**src/rtl/burst_data.sv**
```systemverilog
// CAS data-path responder: queues timestamped CAS commands, then drives write bursts and
// captures read bursts after CL/CWL. Optional DQS_PREAMBLE_EN adds a write DQS pre/postamble.
module burst_data #(
  parameter int unsigned DQ_W  = 8,
  parameter int unsigned DEPTH = 4,
  parameter int unsigned TS_W  = 8
) (
  input  logic              clock_t,
  input  logic              reset,
  input  logic              cas_rdy,
  input  logic [1:0]        cas_rw,
  input  logic [4:0]        CL,
  input  logic [4:0]        CWL,
  input  logic [3:0]        BL,
  input  logic [2*DQ_W-1:0] wr_data,
  input  logic [2*DQ_W-1:0] dq_in,
  output logic              wr_req,
  output logic [2*DQ_W-1:0] dq_out,
  output logic              dq_oe,
  output logic              dqs_t,
  output logic              dqs_oe,
  output logic [2*DQ_W-1:0] rd_data,
  output logic              rd_valid,
  output logic              rw_done,
  output logic              data_idle,
  output logic              q_full,
  output logic [1:0]        err
);

  // Any code other than WRITE is handled as a read.
  localparam logic [1:0]  RwWrite = 2'b10;
  localparam int unsigned AW      = (DEPTH > 1) ? $clog2(DEPTH) : 1;

  typedef enum logic [1:0] {DIdle, DWait, DBurst, DDone} state_e;

  state_e          state_q;
  logic [2:0]      beat_q;
  logic            cur_wr_q;
  logic            dqs_oe_q;
  logic [1:0]      err_q;
  logic [TS_W-1:0] now_q;

  logic [DEPTH-1:0] qwr_q;
  logic [DEPTH-1:0] qb4_q;
  logic [TS_W-1:0]  qst_q [DEPTH];
  logic [AW-1:0]    wp_q;
  logic [AW-1:0]    rp_q;
  logic [AW:0]      cnt_q;

  logic            empty;
  logic            full;
  logic            push;
  logic            is_wr;
  logic            is_b4;
  logic [4:0]      lat;
  logic [4:0]      lat_c;
  logic [TS_W-1:0] start;
  logic            head_wr;
  logic [2:0]      head_beats;
  logic [TS_W-1:0] head_st;
  logic [TS_W-1:0] nxt;
  logic [TS_W-1:0] diff;
  logic            launch;
  logic            load;
  logic            burst_more;
  logic            burst_nxt;
  logic            in_burst;
  logic            in_rd_burst;

  assign empty = (cnt_q == '0);
  assign full  = (cnt_q == (AW+1)'(DEPTH));
  assign push  = cas_rdy && !full;

  assign is_wr = (cas_rw == RwWrite);
  assign is_b4 = (BL == 4'd4);
  assign lat   = is_wr ? CWL : CL;
  assign lat_c = (lat == 5'd0) ? 5'd1 : lat;
  assign start = now_q + TS_W'(lat_c);

  assign head_wr    = qwr_q[rp_q];
  assign head_beats = qb4_q[rp_q] ? 3'd2 : 3'd4;
  assign head_st    = qst_q[rp_q];

  // Start stamps name the burst cycle itself, so the launch decision looks one cycle ahead.
  // A negative-half difference means the head is still in the future.
  assign nxt    = now_q + TS_W'(1);
  assign diff   = nxt - head_st;
  assign launch = !empty && !diff[TS_W-1];

  assign in_burst    = (state_q == DBurst);
  assign in_rd_burst = in_burst && !cur_wr_q;
  assign burst_more  = in_burst && (beat_q != 3'd1);

  always_comb begin
    load = 1'b0;
    case (state_q)
      DWait:   load = launch;
      DBurst:  load = (beat_q == 3'd1) && launch;
      default: load = 1'b0;
    endcase
  end

  assign burst_nxt = load || burst_more;
  assign wr_req    = (load && head_wr) || (burst_more && cur_wr_q);

  always_ff @(posedge clock_t or posedge reset) begin
    if (reset) begin
      now_q <= '0;
    end else begin
      now_q <= now_q + TS_W'(1);
    end
  end

  always_ff @(posedge clock_t or posedge reset) begin
    if (reset) begin
      wp_q  <= '0;
      rp_q  <= '0;
      cnt_q <= '0;
      qwr_q <= '0;
      qb4_q <= '0;
      for (int i = 0; i < DEPTH; i++) begin
        qst_q[i] <= '0;
      end
    end else begin
      if (push) begin
        qwr_q[wp_q] <= is_wr;
        qb4_q[wp_q] <= is_b4;
        qst_q[wp_q] <= start;
        wp_q        <= wp_q + AW'(1);
      end
      if (load) begin
        rp_q <= rp_q + AW'(1);
      end
      if (push && !load) begin
        cnt_q <= cnt_q + (AW+1)'(1);
      end else if (!push && load) begin
        cnt_q <= cnt_q - (AW+1)'(1);
      end
    end
  end

  always_ff @(posedge clock_t or posedge reset) begin
    if (reset) begin
      err_q <= 2'b00;
    end else begin
      err_q[0] <= err_q[0] | (cas_rdy && full);
      err_q[1] <= err_q[1] | (load && (diff != '0));
    end
  end

  always_ff @(posedge clock_t or posedge reset) begin
    if (reset) begin
      state_q  <= DIdle;
      beat_q   <= 3'd0;
      cur_wr_q <= 1'b0;
      rw_done  <= 1'b0;
      dq_oe    <= 1'b0;
      dqs_oe_q <= 1'b0;
      dqs_t    <= 1'b0;
      dq_out   <= '0;
      rd_data  <= '0;
      rd_valid <= 1'b0;
    end else begin
      rw_done <= 1'b0;
      case (state_q)
        DIdle: begin
          if (!empty) state_q <= DWait;
        end
        DWait: begin
          if (load) begin
            state_q  <= DBurst;
            beat_q   <= head_beats;
            cur_wr_q <= head_wr;
          end
        end
        DBurst: begin
          if (beat_q != 3'd1) begin
            beat_q <= beat_q - 3'd1;
          end else if (load) begin
            // Seamless chain: next burst follows the last beat with no gap.
            beat_q   <= head_beats;
            cur_wr_q <= head_wr;
          end else begin
            state_q <= DDone;
            rw_done <= 1'b1;
          end
        end
        DDone: begin
          state_q <= empty ? DIdle : DWait;
        end
        default: state_q <= DIdle;
      endcase

      dq_oe    <= wr_req;
      dq_out   <= wr_req ? wr_data : '0;
      dqs_t    <= burst_nxt && in_burst && !dqs_t;
      rd_valid <= in_rd_burst;
      if (in_rd_burst) rd_data <= dq_in;
`ifdef DQS_PREAMBLE_EN
      // Registered term also covers the one-cycle postamble after the last write beat.
      dqs_oe_q <= wr_req || (in_burst && cur_wr_q);
`else
      dqs_oe_q <= wr_req;
`endif
    end
  end

`ifdef DQS_PREAMBLE_EN
  // Preamble: the cycle before the first write beat, unless a write burst is already running.
  assign dqs_oe = dqs_oe_q || (wr_req && !(in_burst && cur_wr_q));
`else
  assign dqs_oe = dqs_oe_q;
`endif

  assign data_idle = (state_q == DIdle) && empty;
  assign q_full    = full;
  assign err       = err_q;

endmodule

```
**config.mk**
```make
export PLATFORM = asap7
export DESIGN_NAME = burst_data
export DESIGN_NICKNAME = d
export VERILOG_FILES = /design/src/rtl/burst_data.sv
export SDC_FILE = /design/constraint.sdc
export NUM_CORES = 1
export LEC_CHECK = 0
export BUFFER_PORTS_ARGS = -buffer_cell BUFx2_ASAP7_75t_R
export CAP_MARGIN = 20
export CORE_MARGIN = 1
export CORE_UTILIZATION = 55
export CORNER = BC
export CTS_CLUSTER_SIZE = 20
export DETAILED_ROUTE_END_ITERATION = 7
export GPL_TIMING_DRIVEN = 0
export PLACE_DENSITY = 0.79
export SYNTH_ARGS = -nofsm -noshare
export SYNTH_HDL_FRONTEND = slang
export SYNTH_SLANG_ARGS = --single-unit
```
**constraint.sdc**
```tcl
# times in ps, capacitances in fF
create_clock -name clock_t -period 400 [get_ports clock_t]
set_clock_uncertainty 5 [all_clocks]
set_input_delay 0 -clock clock_t [delete_from_list [all_inputs] [get_ports clock_t]]
set_output_delay 0 -clock clock_t [all_outputs]
set_load 5 [all_outputs]
```
==> results by group, run 1 <==
Run status
  – Status: completed

Floorplan
  – Core ar.: 144 µm²
  – Die X: 14.2 µm
  – Die area: 202 µm²
  – IO Pins: 93
  – Initial core utilization: 56.7%
  – Die height: 14.2 µm
  – Std-Cell Rows: 44

Synth
  – Area share of fa/ha/maj cells after synthesis: 1.32%
  – Simple-Gate Fraction of Synth Area: 21.8%
  – Largest family of logic cells by synthesized area: simple AND/OR/NAND/NOR gates
  – Syn Area/Cell: 0.148 µm²
  – Post-synthesis register bit count: 99
  – FFs w/ async S/R, synth: 100%
  – Mapped cell area: 81.8 µm²
  – Synth Instances: 553
  – Area contributors post-synth: DFFASRHQNx1, OA21x2, NAND2x1
  – Xor/xnor share of the synthesized area: 3.92%
  – Compound-Gate Fraction of Synth Area: 19.9%
  – Ys flop type: DFFASRHQNx1
  – Syn. warnings: 1
  – Area leader, netlist: DFFASRHQNx1
  – Post-synth cell types: 45
  – Seq/Total Area, Yosys: 45.9%
  – Synth top area share: 45.9%

Global routing
  – Vias in the first global route: 6,015
  – Grt M2 use: 25.1%
  – M4 usage: 2.49%
  – All-Layer GR Usage: 11.6%
  – M3 usage: 25.5%
  – GR Overflow Total: 0
  – Top Usage Layer GRT: M3
  – Global-route wire length before repair: 2940 µm
  – Pin count of the biggest net entering global routing: 39

Clocking
  – Max H-tree Level: 3
  – Clk sinks: 99
  – Clk Latency, worst-skew pair: 51 ps
  – Clock transition at path regs: 22 ps
  – Clock tree buffer depth: 2
  – Clock root buffer: BUFx4
  – CTS tree: done
  – Num CTS Buffers: 9

Final layout
  – Multi-input gate area: 38.4 µm²
  – Layout Nets: 956
  – # diodes: 0
  – Most common cell after layout, fill and taps aside: BUFx2
  – Reg area: 37.5 µm²
  – Fill cells: 637
  – Final cell count without fillers: 994
  – Most frequent cells in the layout: BUFx2, DFFASRHQNx1, TIEHIx1
  – Layout cell share with drive strength beyond 1: 49.7%
  – Area grow syn2layout: 33.0%

Worst setup path
  – CP Max Fanout: 11
  – Buf+Inv Stages, Crit Path: 4
  – CP Class: register to primary output
  – Crit-path leading delay family: simple AND/OR/NAND/NOR gates
  – RR Endpoint: err[1]
  – Most Frequent Cell on Critical Path: BUFx6f
  – Setup crit start kind: register
  – Flop-to-flop setup slack: 54 ps
  – Worst EP arrival: 380 ps
  – Worst path cell trace: BUFx6f > OR5x1 > OR2x2 > OR3x1 > NOR3x1 > OA31x2 > AO221x1 > NOR2x1 > AO33x2 > BUFx6f > BUFx12f > BUFx2
  – Path depth of the worst reg2reg path: 13
  – Highest-delay cell along the critical path: DFFASRHQNx1
  – Critical Path Sink Type: primary output
  – Worst r2r src: rp_q[0]
  – Levels on crit path: 12
  – Critical Path RT: 395 ps
  – CP peak stage delay: 49 ps

Power and ir drop
  – Proportion of power drawn by combinational gates: 60.6%
  – Clock share of power: 11.0%
  – Sequential share of power: 28.4%
  – Static Leakage: 59.5 nW
  – Pwr per Cell Area: 20,800 nW/µm²
  – Cell Int Power: 0.00135 W
  – Maximum VDD drop: 5260 µV
  – Sw frac: 40.4%
  – Total power: 0.00227 W
  – NetSw: 0.000915 W

Placed design
  – Placer Congestion: 0.571
  – Placed cell count: 833
  – Post-DP HPWL: 1190 µm
  – PortBufs: 92

Route
  – Vias: 6,388
  – Drc violations: 0
  – Post-Route WL: 1880 µm
  – 1st-pass router iterations: 4
  – Vias per cell: 6.43
  – DR iter-0 viols: 152
  – Wirelength per Cell: 1.89 µm
  – Antenna Nets Post-Route: 0

Min path
  – HP Start: CWL[4]
  – Worst hold endpoint: qst_q[12]
  – Worst hold path stage count: 5
  – Worst hold-check path type: input pin to register

Timing
  – Max-slew violations: 0
  – Max-slew headroom: 73.1%
  – Final min period: 385 ps
  – RSZ-0062 raised after global routing: no
  – Final period util: 96.2%
  – Setup violators final: 0
  – Achievable frequency: 2600 MHz
  – Setup tns final: 0 ps
  – Slew @ Worst Pin: 86.1 ps
  – Fin. Hold Viols: 0

Run
  – Max-Cap Viols: 0
[tightest hold or removal path, stage by stage]
cell	delay, ps
BUFx2	10
AND3x1	12
AOI21x1	8
FAx1	19
OA21x2	21
[metrics by stage]
stage	instance area (µm²)	setup WS, ps	util, %	hold WS (ps)
after floorplan	86.1	72.8	-	-3.74
after global placement	95.4	50.0	66.1	9.35
after detailed placement	96.0	46.8	66.5	9.33
after CTS	109	5.43	75.2	0.473
after global routing	109	4.25	75.4	1.12
final	109	15.3	75.4	1.79
[layout make-up]
type                    instances  share of cell area, %
tie cells                      99                   3.98
inverters                      75                   3.04
flip-flops and latches         99                   34.5
clock buffers                  13                   1.65
plain buffers                  26                   2.41
well taps                      88                   2.36
multi-input cells             352                   35.3
clock inverters                 3                  0.268
repair buffers                239                   16.5
[power groups by stage]
stage                     clock network [W]  logic (W)  registers, W
after global placement                    0    0.00126      0.000652
after detailed placement                  0    0.00129      0.000651
final                              0.000250    0.00137      0.000644
after CTS                          0.000251    0.00134      0.000641
after global routing               0.000262    0.00142      0.000652
after floorplan                           0    0.00111      0.000643
[worst max-delay path by stage]
| stage | to | slack (ps) | start |
|---|---|---|---|
| 2_1_floorplan | err[1] | 73 | now_q[1] |
| 3_3_place_gp | err[1] | 50 | rp_q[0] |
| 3_5_place_dp | err[1] | 47 | rp_q[0] |
| 4_1_cts | wr_req | 5 | rp_q[0] |
| 5_1_grt | wr_req | 4 | now_q[0] |
| 6_report | wr_req | 15 | now_q[0] |
[layer usage]
metal	share of wire (%)	vias to the layer above	routed length, µm
M7	0	-	0
M6	0	0	0
M5	2.9	0	54
M4	12	58	220
M3	52	467	985
M2	33	3455	623
M1	-	2408	-
[synth_stat cells, types with 2 or more instances]
cell type	n
AND2x2	33
AND2x4	9
AND3x1	21
AND4x1	5
AO211x2	9
AO21x1	35
AO221x1	2
AO31x2	2
AO32x1	2
AOI211x1	3
AOI21x1	10
AOI22x1	2
BUFx2	15
BUFx3	2
BUFx4f	3
BUFx6f	4
DFFASRHQNx1	99
FAx1	4
INVx1	75
MAJx2	2
NAND2x1	40
NOR2x1	26
NOR3x1	3
OA211x2	12
OA21x2	43
OA22x2	2
OA31x2	3
OAI21x1	5
OR2x2	28
OR3x1	14
OR4x1	7
OR5x1	2
XNOR2x2	14
XOR2x2	6
[cells by family (layout without fill, tap and decap cells)]
family,count (synthesis),in the layout
buffers and inverters,101,356
and+or+nand+nor,191,191
xor gates and xnor gates,20,20
other,1,99
DFF,99,99
AOI/OAI and AO/OA,135,135
adders and majority gates,6,6
[registers in the layout, indices dropped and copies added, names as in the netlist, 2 cells and up]
register	count
rd_data	16
dq_out	16
cnt_q	3
wp_q	2
err	2
qst_q	32
rp_q	2
qwr_q	4
state_q	2
qb4_q	4
beat_q	3
now_q	8
[timing repair]
item                                    4_1_cts  5_1_grt
resized for setup                             1        2
endpoints found under the hold margin       119        0
setup buffers                                 2        3
pin swaps                                     0        2
hold buffers                                140        0
endpoints found under the setup margin        1        1
Power figures use the tool's default switching activity.
==> run 2: changes to the inputs <==
==> constraint.sdc (replaced) <==
# times in ps, capacitances in fF
create_clock -name clock_t -period 420 [get_ports clock_t]
set_clock_uncertainty 5 [all_clocks]
set_input_delay 0 -clock clock_t [delete_from_list [all_inputs] [get_ports clock_t]]
set_output_delay 0 -clock clock_t [all_outputs]
set_load 5 [all_outputs]
==> run 2 against run 1 <==
Effect of this change:
- cell area fell by 0.46%
- flip-flop and latch count did not move
- register-to-register slack barely moved
- core utilization fell by 0.34 points
- sequential share of layout area rose by 0.16 points
- die area did not move
==> results by group, run 2 (synthesized netlist as in run 1, its figures left out) <==
Route
  – WL M3: 982 µm (-0.30%)
  – M4 routed WL: 205 µm (-6.8%)
  – Vias per cell: 6.52 (+1.5%)
  – DR iter-0 viols: 180 (+18%)
  – Post-Route WL: 1880 µm (-0.42%)
  – Vias: 6,452 (+1.0%)
  – Wirelength per Cell: 1.90 µm (about the same)
  – DRT M2 WL: 633 µm (+1.6%)
  – Drc violations: 0 (unchanged)
  – Antenna Nets Post-Route: 0 (unchanged)
  – 1st-pass router iterations: 3 (-1)

Clocking
  – Num CTS Buffers: 9 (unchanged)
  – Clk Latency, worst-skew pair: 50 ps (about the same)
  – Clock tree buffer depth: 2 (unchanged)
  – Post-CTS Setup Repair Bufs: 0 (-2)
  – Clk sinks: 99 (unchanged)
  – Max H-tree Level: 3 (unchanged)
  – CTS tree: done
  – CTS resizes: 0 (-1)
  – Clock transition at path regs: 20 ps (-2 ps)
  – Hold buffer count at cts: 140 (unchanged)
  – Clock root buffer: BUFx4

Run status
  – Status: completed

Final layout
  – Layout Nets: 951 (-0.52%)
  – Biggest regs: qst_q x32, dq_out x16, rd_data x16
  – Area grow syn2layout: 32.4%
  – Most common cell after layout, fill and taps aside: BUFx2
  – Final instance area: 108 µm² (-0.46%)
  – Layout cell share with drive strength beyond 1: 49.3% (-0.39 points)
  – Most frequent cells in the layout: BUFx2, DFFASRHQNx1, TIEHIx1
  – Largest reg by FF count: qst_q
  – Number of flip-flops in the largest register: 32 (unchanged)
  – # diodes: 0 (unchanged)

Min path
  – HP Start: CWL[4]
  – Worst hold-check path type: input pin to register

Worst setup path
  – Worst EP arrival: 401 ps (+22 ps)
  – CP peak stage delay: 53 ps (+4 ps)
  – Highest-delay cell along the critical path: DFFASRHQNx1
  – CP Class: register to primary output
  – Setup crit start kind: register
  – Flop-to-flop setup slack: 55 ps (about the same)
  – Worst r2r src: rp_q[0]
  – Critical Path Sink Type: primary output
  – CP Max Fanout: 11 (unchanged)
  – Worst path cell trace: BUFx4f > OR5x1 > OR2x2 > OR3x1 > NOR3x1 > OA31x2 > AO221x1 > NOR2x1 > AO33x2 > BUFx6f > BUFx12f > BUFx2
  – Launch point of the critical path: now_q[1]
  – Critical Path RT: 415 ps (+20 ps)

Timing
  – Fin. Hold Viols: 0 (unchanged)
  – Final worst slack: 13.6 ps (-1.74 ps)
  – Max-slew headroom: 73.8% (+0.74 points)
  – Setup violators final: 0 (unchanged)
  – Max-slew violations: 0 (unchanged)
  – RSZ-0062 raised after global routing: no
  – Achievable frequency: 2460 MHz
  – Final period util: 96.8%
  – Setup tns final: 0 ps (unchanged)
  – Hold Slack: 2.21 ps (+0.417 ps)
  – Final min period: 406 ps
  – Slew @ Worst Pin: 83.7 ps (-2.38 ps)

Global routing
  – All-Layer GR Usage: 11.5% (-0.053 points)
  – Vias in the first global route: 5,984 (-0.52%)
  – Global-route wire length before repair: 2920 µm (-0.48%)
  – Pin count of the biggest net entering global routing: 39 (unchanged)
  – GR Overflow Total: 0 (unchanged)

Placed design
  – PortBufs: 92 (unchanged)
  – DP Worst Slack: 66.8 ps (+20.0 ps)
  – Post-DP HPWL: 1190 µm (unchanged)
  – Placer Congestion: 0.571 (unchanged)
  – Placed cell area: 96.0 µm² (unchanged)

Power and ir drop
  – Total power: 0.00214 W (-5.5%)
  – Pwr per Cell Area: 19,800 nW/µm² (-5.0%)
  – Static Leakage: 58.8 nW (-1.2%)
  – Maximum VDD drop: 4990 µV (-5.3%)

Floorplan
  – Std-Cell Rows: 44 (unchanged)
  – Initial core utilization: 56.7% (unchanged)
  – Die height: 14.2 µm (unchanged)
  – Core ar.: 144 µm² (unchanged)
  – IO Pins: 93 (unchanged)
  – Die area: 202 µm² (unchanged)
  – Die X: 14.2 µm (unchanged)

Run
  – Max-Cap Viols: 0 (unchanged)
[run 2: per-stage QoR]
stage               std cells  utilization, %
detailed placement        833            66.5
finish                    989            75.0
global route              989            75.0
floorplan                 651               -
CTS                       989            75.0
global placement          831            66.1
[run 2: final timing paths]
check,endpoint,depth (start not counted)
worst min-delay path,qst_q[20],5
worst max register to register,dq_out[10],13
worst max-delay path,wr_req,12
min in group asynchronous,now_q[3],7
worst min register to register,now_q[0],0
max in group asynchronous,qst_q[0],8
[run 2: worst max-delay path: cells and delay by family (launching register included)]
family          cells  cell delay [ps]
simple gates        5              129
buf+inv             4               76
flops               1               53
compound gates      3               87
[run 2: routing by layer]
| layer | share of wire (%) | global-route usage [%] |
|---|---|---|
| M2 | 34 | 24.9 |
| M3 | 52 | 25.5 |
| M4 | 11 | 2.39 |
| M5 | 2.8 | 3.30 |
| M6 | 0 | 0 |
| M7 | 0 | 0 |
[run 2: area by class of cell]
type	count	area, µm²
Buffer	26	2.58
Tap cell	88	2.57
Timing Repair Buffer	234	17.6
Multi-Input combinational cell	352	38.4
Fill cell	633	36.0
Clock buffer	13	1.79
Inverter	75	3.30
Clock inverter	3	0.292
Tie cell	99	4.33
Sequential cell	99	37.5
[run 2: report_power, final]
part / switching (W) / total (W) / internal (W) / leakage, nW
clock network: 0.000122 / 0.000238 / 0.000115 / 1.75
logic: 0.000654 / 0.00129 / 0.000638 / 45.8
registers: 0.0000913 / 0.000613 / 0.000521 / 11.3
total: 0.000867 / 0.00214 / 0.00128 / 58.8
